## config.mk

```make
export PLATFORM = ihp-sg13g2
export DESIGN_NAME = spram_lsu
export DESIGN_NICKNAME = d
export VERILOG_FILES = /design/src/rtl/spram_lsu.sv
export SDC_FILE = /design/constraint.sdc
export NUM_CORES = 1
export LEC_CHECK = 0
export ABC_AREA = 1
export BUFFER_PORTS_ARGS = -buffer_cell sg13g2_buf_1
export CAP_MARGIN = 20
export CORE_MARGIN = 22
export CORE_UTILIZATION = 45
export CTS_CLUSTER_SIZE = 4
export DETAILED_ROUTE_END_ITERATION = 7
export PLACE_DENSITY = 0.73
export SETUP_SLACK_MARGIN = 0.2
export SYNTH_ARGS = -nofsm -noshare
export SYNTH_HDL_FRONTEND = slang
export SYNTH_SLANG_ARGS = --single-unit
export TNS_END_PERCENT = 30
```

## constraint.sdc

```tcl
create_clock -name clk -period 1.3 [get_ports clk]
set_clock_uncertainty 0.2 [all_clocks]
set_input_delay 0.39 -clock clk [delete_from_list [all_inputs] [get_ports clk]]
set_output_delay 0.39 -clock clk [all_outputs]
set_load 0.01 [all_outputs]
```

## src/rtl/spram_lsu.sv

```systemverilog
// Load/store initiator for the single-port data RAM: one RV32 access at a time,
// sub-word loads extracted from a word read, unaligned sub-word stores done as read-modify-write.
module spram_lsu #(
    parameter int ADDR_WIDTH = 16,
    parameter int DATA_WIDTH = 32
) (
    input  logic                  clk,
    input  logic                  rstn,
    input  logic                  req_valid,
    output logic                  req_ready,
    input  logic                  req_we,
    input  logic [31:0]           req_addr,
    input  logic [2:0]            req_funct3,
    input  logic [31:0]           req_wdata,
    output logic                  rsp_valid,
    output logic [31:0]           rsp_rdata,
    output logic                  rsp_err,
    output logic [ADDR_WIDTH-1:0] mem_address,
    output logic                  mem_rden,
    output logic                  mem_wren,
    output logic [DATA_WIDTH-1:0] mem_data,
    output logic [2:0]            mem_rwtyp,
    input  logic [DATA_WIDTH-1:0] mem_q
);

    localparam int AW = ADDR_WIDTH + 2;

    typedef enum logic [2:0] {IDLE, RD, LDATA, MERGE, WR} state_t;

    state_t          state;
    state_t          state_next;
    logic            we_r;
    logic [AW-1:0]   addr_r;
    logic [2:0]      funct3_r;
    logic [31:0]     wdata_r;
    logic [31:0]     merged_r;
    logic            accept;
    logic            req_error;
    logic            req_direct;
    logic            wr_direct;
    logic [31:0]     lane_shifted;
    logic [31:0]     load_val;
    logic [31:0]     merge_val;

    assign accept      = req_valid && (state == IDLE);
    assign mem_address = addr_r[AW-1:2];

    // A word store, or a sub-word store landing on byte 0, fits the RAM's low-lane write directly.
    assign req_direct = (req_funct3[1:0] == 2'b10) || (req_addr[1:0] == 2'b00);
    assign wr_direct  = (funct3_r[1:0] == 2'b10) || (addr_r[1:0] == 2'b00);

    always_comb begin
        req_error = 1'b0;
        if (req_we) begin
            if (req_funct3[2] || (req_funct3[1:0] == 2'b11))
                req_error = 1'b1;
        end else begin
            if ((req_funct3 == 3'b011) || (req_funct3[2:1] == 2'b11))
                req_error = 1'b1;
        end
        if ((req_funct3[1:0] == 2'b01) && req_addr[0])
            req_error = 1'b1;
        if ((req_funct3[1:0] == 2'b10) && (req_addr[1:0] != 2'b00))
            req_error = 1'b1;
        if ((req_addr >> AW) != 32'd0)
            req_error = 1'b1;
    end

    always_comb begin
        lane_shifted = mem_q >> {addr_r[1:0], 3'b000};
        case (funct3_r[1:0])
            2'b00:   load_val = funct3_r[2] ? {24'd0, lane_shifted[7:0]}
                                            : {{24{lane_shifted[7]}}, lane_shifted[7:0]};
            2'b01:   load_val = funct3_r[2] ? {16'd0, lane_shifted[15:0]}
                                            : {{16{lane_shifted[15]}}, lane_shifted[15:0]};
            default: load_val = mem_q;
        endcase
    end

    always_comb begin
        merge_val = mem_q;
        if (funct3_r[0])
            merge_val[{addr_r[1], 4'b0000} +: 16] = wdata_r[15:0];
        else
            merge_val[{addr_r[1:0], 3'b000} +: 8] = wdata_r[7:0];
    end

    always_ff @(posedge clk or negedge rstn) begin
        if (!rstn)
            state <= IDLE;
        else
            state <= state_next;
    end

    always_comb begin
        state_next = state;
        req_ready  = 1'b0;
        mem_rden   = 1'b0;
        mem_wren   = 1'b0;
        mem_data   = '0;
        mem_rwtyp  = 3'b000;
        case (state)
            IDLE: begin
                req_ready = 1'b1;
                if (accept && !req_error) begin
                    if (req_we && req_direct)
                        state_next = WR;
                    else
                        state_next = RD;
                end
            end
            RD: begin
                mem_rden   = 1'b1;
                mem_rwtyp  = 3'b010;
                state_next = we_r ? MERGE : LDATA;
            end
            LDATA:   state_next = IDLE;
            MERGE:   state_next = WR;
            WR: begin
                mem_wren   = 1'b1;
                state_next = IDLE;
                if (wr_direct) begin
                    mem_data  = wdata_r;
                    mem_rwtyp = {1'b0, funct3_r[1:0]};
                end else begin
                    mem_data  = merged_r;
                    mem_rwtyp = 3'b010;
                end
            end
            default: state_next = IDLE;
        endcase
    end

    // Request registers, merged word and the registered response; rsp_rdata/rsp_err hold between pulses.
    always_ff @(posedge clk or negedge rstn) begin
        if (!rstn) begin
            we_r      <= 1'b0;
            addr_r    <= '0;
            funct3_r  <= 3'b000;
            wdata_r   <= 32'd0;
            merged_r  <= 32'd0;
            rsp_valid <= 1'b0;
            rsp_rdata <= 32'd0;
            rsp_err   <= 1'b0;
        end else begin
            rsp_valid <= 1'b0;
            if (accept) begin
                we_r     <= req_we;
                addr_r   <= req_addr[AW-1:0];
                funct3_r <= req_funct3;
                wdata_r  <= req_wdata;
                if (req_error) begin
                    rsp_valid <= 1'b1;
                    rsp_err   <= 1'b1;
                    rsp_rdata <= 32'd0;
                end
            end
            if (state == LDATA) begin
                rsp_valid <= 1'b1;
                rsp_err   <= 1'b0;
                rsp_rdata <= load_val;
            end
            if (state == MERGE)
                merged_r <= merge_val;
            if (state == WR) begin
                rsp_valid <= 1'b1;
                rsp_err   <= 1'b0;
                rsp_rdata <= 32'd0;
            end
        end
    end

endmodule

```

# == Yosys cells after proc, flatten, opt, wreduce, memory -nomap -nowiden ==
# Cells that the tools add are included.
# W data, S select, Z words.
# totals
reg_bits,123
in_bits,103
output_inout_bits,88
word_cells,82
# classes
addsub,2
n_eq_ne,12
shift,5
n_mux,35
reduce_logical,19
# ops
op,n
$mux W32,9
$bwmux W32,2
$pmux W32 S2,1
$reduce_bool A32 Y1,1
$shift A16 B7 Y32 const A,1
$shift A8 B7 Y32 const A,1
$shiftx A16 B7 Y32,1
$shiftx A8 B7 Y32,1
$shr A32 B5 Y16,1
$mux W1,18
$neg A5 Y7,2
$eq A3 B2 Y1 const B,3
$pmux W3 S3,1
$eq A2 B2 Y1 const B,4
$logic_not A2 Y1,3
$mux W3,2
$reduce_bool A3 Y1,2
$logic_and A1 B1 Y1,5
$eq A2 B1 Y1 const B,2
$logic_or A1 B1 Y1,4
$pmux W2 S2,1
$eq A3 B1 Y1 const B,1
$eq A3 B3 Y1 const B,1
$logic_not A3 Y1,1
other kinds (5),5

# == Depth between registers and ports, before layout ==
# Gate-level depths: netlist (run 1).
# logic_depth
word_depth,11
depth_mapped,12
ltp_nobuf,9

# == Worst setup path after synthesis (run 1) ==
# OpenSTA, ideal clock, no wires.
# synth_timing
path_type,reg-to-output
from,reg addr_r[1]
to,out mem_data[24]
t_arrival_ns,0.863
required_ns,0.710
setup_slack_ns,-0.153
stages_incl_launch_ff,9
path_buffers,3
path_cell_list,dfrbpq_1 buf_8 nor2_2 inv_1 o21ai_1 buf_4 buf_8 o21ai_1 a21oi_1
# synth_between
elab_chain_cells,4
# synth_lines
element,line_no,source
from (decl),33,logic [AW-1:0] addr_r;
from (signal assigned),149,addr_r <= req_addr[AW-1:0];
$logic_not A2 Y1,50,assign wr_direct = (funct3_r[1:0] == 2'b10) || (addr_r[1:0] == 2'b00);
$logic_or A1 B1 Y1,50,
$mux W32,122,if (wr_direct) begin
$mux W32,102,case (state)
to (decl),21,"output logic [DATA_WIDTH-1:0] mem_data,"
# Every way passes these cells.

# == Worst setup path in the final report (run 1) ==
# layout_timing
from,reg addr_r[1]
to,out mem_data[31]
# The elaborated chain is that of the path after synthesis.

==> run_results.csv, run 1 <==
group,metric,value,unit
clocking,clk_latency,0.37,ns
synth,synth_comb_area_leader,"compound AO/OA/AOI/OAI gates",
sta,maxSlewHeadroom,90.52,%
synth,synth_nets,979,
setup_path,crit_fanout,8,
setup_path,cp-end-kind,"output port",
sta,holdWs,0.01264,ns
drt,ant_nets,0,
synth,netlist_area,12470,um2
global_routing,grt_antenna_before_repair,0,
job,max-cap-violations,0,
clocking,clk_pin_slew,0.02,ns
placed_design,gp_congestion,0.5903,
global_routing,grt_pass1_wl,52.08,mm
clocking,tritoncts,"done",
die,io_pins,191,
finish,final.fill_count,1190,
outcome,outcome,"finished, violations left",
clocking,cts_buffers,49,
drt,drcViolationCount,0,
drt,routed_wl,36.88,mm
outcome,violations,"fanout limit, setup timing",
power_and_ir_drop,pwr_density_cell,1150,nW/um2
setup_path,path_class,"flip-flop to output port",
placed_design,io_buffers,189,
drt,routedWlPerCell,27.85,um
synth,yosys.area_share.simple,18.89,%
synth,syn-instance-count,876,
drt,viasPerCell,5.813,
clocking,clk_path_buf_depth,3,
sta,finalHoldViolations,0,
placed_design,dp_hpwl,26.58,mm
global_routing,grt_pass1_vias,7495,
sta,drv_slew,0,
global_routing,grt-ovfl-total,0,
drt,wl_metal3,15.92,mm
placed_design,place_area,15440,um2
finish,fin_area,19610,um2
finish,drive_above_1_share,31.72,%
die,start_util,46.18,%
setup_path,crit_arrival,1.30,ns
synth,synth_compound_area_share,19.33,%
setup_path,ff2ff_setup_slack,-0.30,ns
sta,grt_setup_unrepaired,"true",
synth,synth-seq-cells,123,
setup_path,worst_ep_required_time,0.71,ns
finish,diodes,0,
synth,synth_cell_type_count,25,
die,core_area,26990,um2
power_and_ir_drop,power.leakage,670.4,nW
drt,drtPass1Iterations,5,
finish,layout.nets,1423,
sta,timing.fmax,528.5,MHz
clocking,clock-sinks,123,
drt,drt_iter0_markers,462,
clocking,cts-root-buf,"buf_8",
sta,finalSetupViolations,157,
die,die-area,44290,um2
drt,drt-metal2-wl,18.55,mm
die,die_y,210.4,um
finish,syn2layout_area_growth,57.28,%
global_routing,grt_use_total,10.33,%
synth,syn-mean-instance-area,14.23,um2
sta,setup_slack,-0.5921,ns
synth,yosys_warnings,1,
drt,vias,7697,
sta,drv_fanout,1,
synth,synth_xor_area_share,0,%
die,die_w,210.4,um
power_and_ir_drop,ir_worst_vdd,17790,uV
sta,period_needed,1.892,ns
hold_path,hold_path_class,"input pin to flip-flop",
synth,synth_seq_area_share,48.33,%
sta,tns,-36.99,ns
finish,seqCellArea,6096,um2
sta,tightest_slew,0.2377,ns
synth,synthMuxAreaShare,2.329,%
setup_path,critPathLaunchType,"flip-flop",
drt,route.metal4.wl,2.358,mm
die,taps,0,
drt,top_layer,"Metal5",
finish,multi_input_area,5478,um2
sta,period_share,145.5,%
clocking,htreeDepth,5,
global_routing,grt_max_degree,17,
die,num_rows,43,
[timing repair]
action                     CTS  global route
hold buffers                35             4
hold endpoints to repair    35             4
setup endpoints to repair  208           209
setup buffers               19            26
pin swaps                    8            46
resized for setup          184           123
[layout make-up]
class	count	share of cell area (%)
sequential	123	31.09
clock inverter	5	0.1388
timing repair buffer	471	30.10
tie	1	0.03701
multi-input combinational	572	27.94
inverter	102	2.989
clock buffer	50	7.708
[Yosys cell counts]
master / count / area share, %
mux2_1: 16 / 2.3
buf_1: 38 / 2.2
nor3_2: 1 / 0.13
a21oi_1: 125 / 9.1
nand2_1: 146 / 8.5
and3_1: 1 / 0.10
buf_2: 21 / 1.5
nor2_2: 7 / 0.61
nand3_1: 64 / 4.7
dfrbpq_1: 123 / 48
buf_4: 12 / 1.4
nor2_1: 50 / 2.9
inv_2: 7 / 0.41
a221oi_1: 5 / 0.58
nand2b_1: 1 / 0.073
nor3_1: 17 / 1.2
nor2b_1: 3 / 0.22
inv_1: 94 / 4.1
buf_8: 7 / 1.3
inv_4: 1 / 0.087
nor2b_2: 1 / 0.10
o21ai_1: 123 / 9.0
a22oi_1: 8 / 0.70
nand2_2: 4 / 0.35
tielo: 1 / 0.058
[placed cells by master (no fill, tap or decap), types with 41 or more instances in the layout]
cell type and instances:
buf_1 217, nand2_1 137, o21ai_1 123, buf_2 114, inv_1 94, buf_8 92, a21oi_1 84, dfrbpq_1 84
nand3_1 64, nor2_2 41, a21oi_2 41
[layer usage]
metal	up-vias	global-route usage [%]
Metal1	3881	-
Metal2	3480	25.04
Metal3	328	16.72
Metal4	8	0.5089
Metal5	-	0
[power breakdown]
part	switching (mW)	internal [mW]
registers	0.634	7.60
clock network	1.49	3.66
logic	4.44	4.72
total	6.56	16.0
[through the flow]
step           utilization (%)  power [mW]  instances  setup slack, ns
6_report                 72.64       22.54       1324          -0.5921
5_1_grt                  72.64       23.57       1324          -0.6584
4_1_cts                  68.48       20.97       1294          -0.5731
3_5_place_dp             57.20       14.64       1185          -0.2856
3_3_place_gp             57.17       14.50       1184          -0.2725
2_1_floorplan                -       11.95        876          -0.1378
[registers in the layout, summed over array words and instances (netlist names)]
signal	flops
addr_r	18
rsp_valid	1
we_r	1
merged_r	32
rsp_rdata	32
rsp_err	1
wdata_r	32
funct3_r	3
state	3
[worst paths after layout]
path / startpoint / to / depth (start not counted)
setup / recovery: addr_r[1] / mem_data[31] / 9
hold / removal: req_wdata[4] / wdata_r[4] / 3
setup reg to reg: addr_r[1] / rsp_rdata[27] / 15
hold reg to reg: we_r / we_r / 2
max in group asynchronous: rstn / wdata_r[20] / 5
min in group asynchronous: rstn / merged_r[19] / 2
[kinds of logic (layout without fill, tap and decap cells)]
family                 Yosys count  count (layout)
multiplexers                    16              16
AND/OR/NAND/NOR                295             295
other                            1               1
AO/OA/AOI/OAI                  261             261
flip-flops                     123             123
buffers and inverters          180             628
[worst max-delay path: stages, from the launching register on]
cell	delay [ns]
dfrbpq_2	0.18
nor2_2	0.07
inv_2	0.04
o21ai_1	0.06
buf_8	0.14
buf_8	0.08
buf_16	0.07
o21ai_1	0.07
a21oi_1	0.10
buf_2	0.11
(Power assumes the default switching activity.)
==> run 2, diff against run 1 <==
CTS_CLUSTER_DIAMETER = 200   (was default)
SETUP_SLACK_MARGIN = 0.1   (was 0.2)
==> run_results.csv, run 2 (synthesized netlist as in run 1, its figures left out) <==
group,metric,value,unit
outcome,outcome,"finished, violations left",
outcome,violations,"fanout limit, setup timing",
finish,layout.nets,1398,
drt,drtPass1Iterations,5,
global_routing,grt_pass1_wl,51.53,mm
setup_path,critPathLaunchType,"flip-flop",
sta,period_share,144.4,%
setup_path,r2r.worst_path.cells,18,
sta,timing.fmax,532.6,MHz
hold_path,min_from,"req_addr[12]",
hold_path,hold_path_class,"input pin to flip-flop",
clocking,tritoncts,"done",
finish,multi_input_area,5242,um2
setup_path,worst_ep_required_time,0.71,ns
global_routing,grt_use_total,10.29,%
drt,drt_iter0_markers,444,
placed_design,dp_hpwl,26.56,mm
job,max-cap-violations,0,
sta,drv_fanout,1,
die,num_rows,43,
power_and_ir_drop,power,21.26,mW
die,die-area,44290,um2
sta,tightest_slew,0.2390,ns
die,core_area,26990,um2
die,io_pins,191,
finish,stdcell_count,1299,
drt,vias,7437,
setup_path,cp-end-kind,"output port",
placed_design,placed_cells,1173,
clocking,clk_path_buf_depth,3,
sta,drv_slew,0,
power_and_ir_drop,pwr_density_cell,1142,nW/um2
sta,finalHoldViolations,0,
finish,layout_commonest_cell,"buf_1",
finish,seqCellArea,6078,um2
global_routing,grt_max_degree,17,
placed_design,preCtsSetupSlack,-0.2534,ns
setup_path,path_class,"flip-flop to output port",
setup_path,reg2reg_from,"state[2]",
setup_path,crit_arrival,1.29,ns
global_routing,grt_pass1_vias,7416,
clocking,clk_latency,0.37,ns
die,start_util,46.18,%
placed_design,place_area,15260,um2
clocking,htreeDepth,5,
power_and_ir_drop,power.leakage,708.8,nW
global_routing,grt-ovfl-total,0,
drt,ant_nets,0,
finish,final.fill_count,1262,
placed_design,io_buffers,189,
drt,drcViolationCount,0,
clocking,cts-root-buf,"buf_8",
die,die_w,210.4,um
finish,drive_above_1_share,24.94,%
sta,grt_setup_unrepaired,"true",
clocking,clock-sinks,123,
die,die_y,210.4,um
drt,wl_metal3,15.42,mm
hold_path,hold_depth,2,
drt,routedWlPerCell,26.77,um
sta,setup_slack,-0.5776,ns
global_routing,grt_antenna_before_repair,0,
clocking,cts_buffers,49,
finish,final_cell_mix,"219 x buf_1, 144 x nand2_1, 123 x o21ai_1",
setup_path,crit_fanout,6,
placed_design,gp_congestion,0.5944,
finish,syn2layout_area_growth,49.27,%
drt,viasPerCell,5.725,
sta,maxSlewHeadroom,90.47,%
sta,finalSetupViolations,155,
finish,diodes,0,
die,taps,0,
finish,fin_area,18610,um2
sta,holdWs,0.02181,ns
sta,period_needed,1.878,ns
clocking,clk_pin_slew,0.02,ns
drt,drt-metal2-wl,17.85,mm
drt,route.metal4.wl,1.465,mm
power_and_ir_drop,ir_worst_vdd,29450,uV
setup_path,setup.worst_path.start,"addr_r[1]",
finish,reg_top3,"merged_r x32, rsp_rdata x32, wdata_r x32",
drt,routed_wl,34.77,mm
-- run 2: changes by cell type in the layout (fill, tap and decap cells not counted), moves of 7 or more --
cell,delta
a21oi_2,-12
dfrbpq_2,-10
a21oi_1,+12
buf_2,-11
nand2_2,-7
nor2_2,-32
dfrbpq_1,+10
nand2_1,+7
nor2_1,+32
buf_16,-13
-- run 2: critical path: stages, from the launching register on --
cell and delay [ns]:
dfrbpq_2 0.19, nor2_2 0.09, inv_2 0.05, o21ai_1 0.06, buf_8 0.13, buf_16 0.08, buf_8 0.07, o21ai_1 0.08
a21oi_2 0.08, buf_2 0.10
-- run 2: layer usage --
metal / vias up / part of all wire, % / track usage, %
Metal1: 3833 / - / -
Metal2: 3369 / 51 / 25.40
Metal3: 231 / 44 / 16.55
Metal4: 4 / 4.2 / 0.1696
Metal5: - / 0.10 / 0
-- run 2: worst paths after layout --
path                                 endpoint  slack (ns)
worst min register to register   rsp_rdata[3]        0.09
worst min-delay path               addr_r[12]        0.02
min in group asynchronous         wdata_r[23]        0.19
worst max-delay path             mem_data[23]       -0.58
worst max register to register       state[0]       -0.39
max in group asynchronous       rsp_rdata[30]        0.50
-- run 2: report_power, final --
group	total (mW)	internal [mW]	switching (mW)
registers	8.22	7.57	0.646
logic	7.90	3.87	4.03
clock network	5.14	3.66	1.48
total	21.3	15.1	6.15
-- run 2: final cells by class --
| cell class | instances | share of cell area, % |
|---|---|---|
| Clock buffer | 50 | 8.122 |
| Clock inverter | 5 | 0.1463 |
| Inverter | 102 | 3.120 |
| Multi-Input combinational cell | 572 | 28.17 |
| Sequential cell | 123 | 32.66 |
| Tie cell | 1 | 0.03900 |
| Timing Repair Buffer | 446 | 27.74 |
-- run 2: timing repair --
item	CTS	global route
hold buffers	41	1
endpoints found under the hold margin	41	1
resized for setup	122	61
pin swaps	10	15
setup buffers	23	6
setup endpoints to repair	204	209
-- run 2: metrics by stage --
stage	setup TNS [ns]	util (%)
2_1_floorplan	-5.566	-
3_3_place_gp	-12.69	56.53
3_5_place_dp	-14.31	56.53
4_1_cts	-25.80	67.00
5_1_grt	-45.72	68.93
6_report	-33.15	68.93
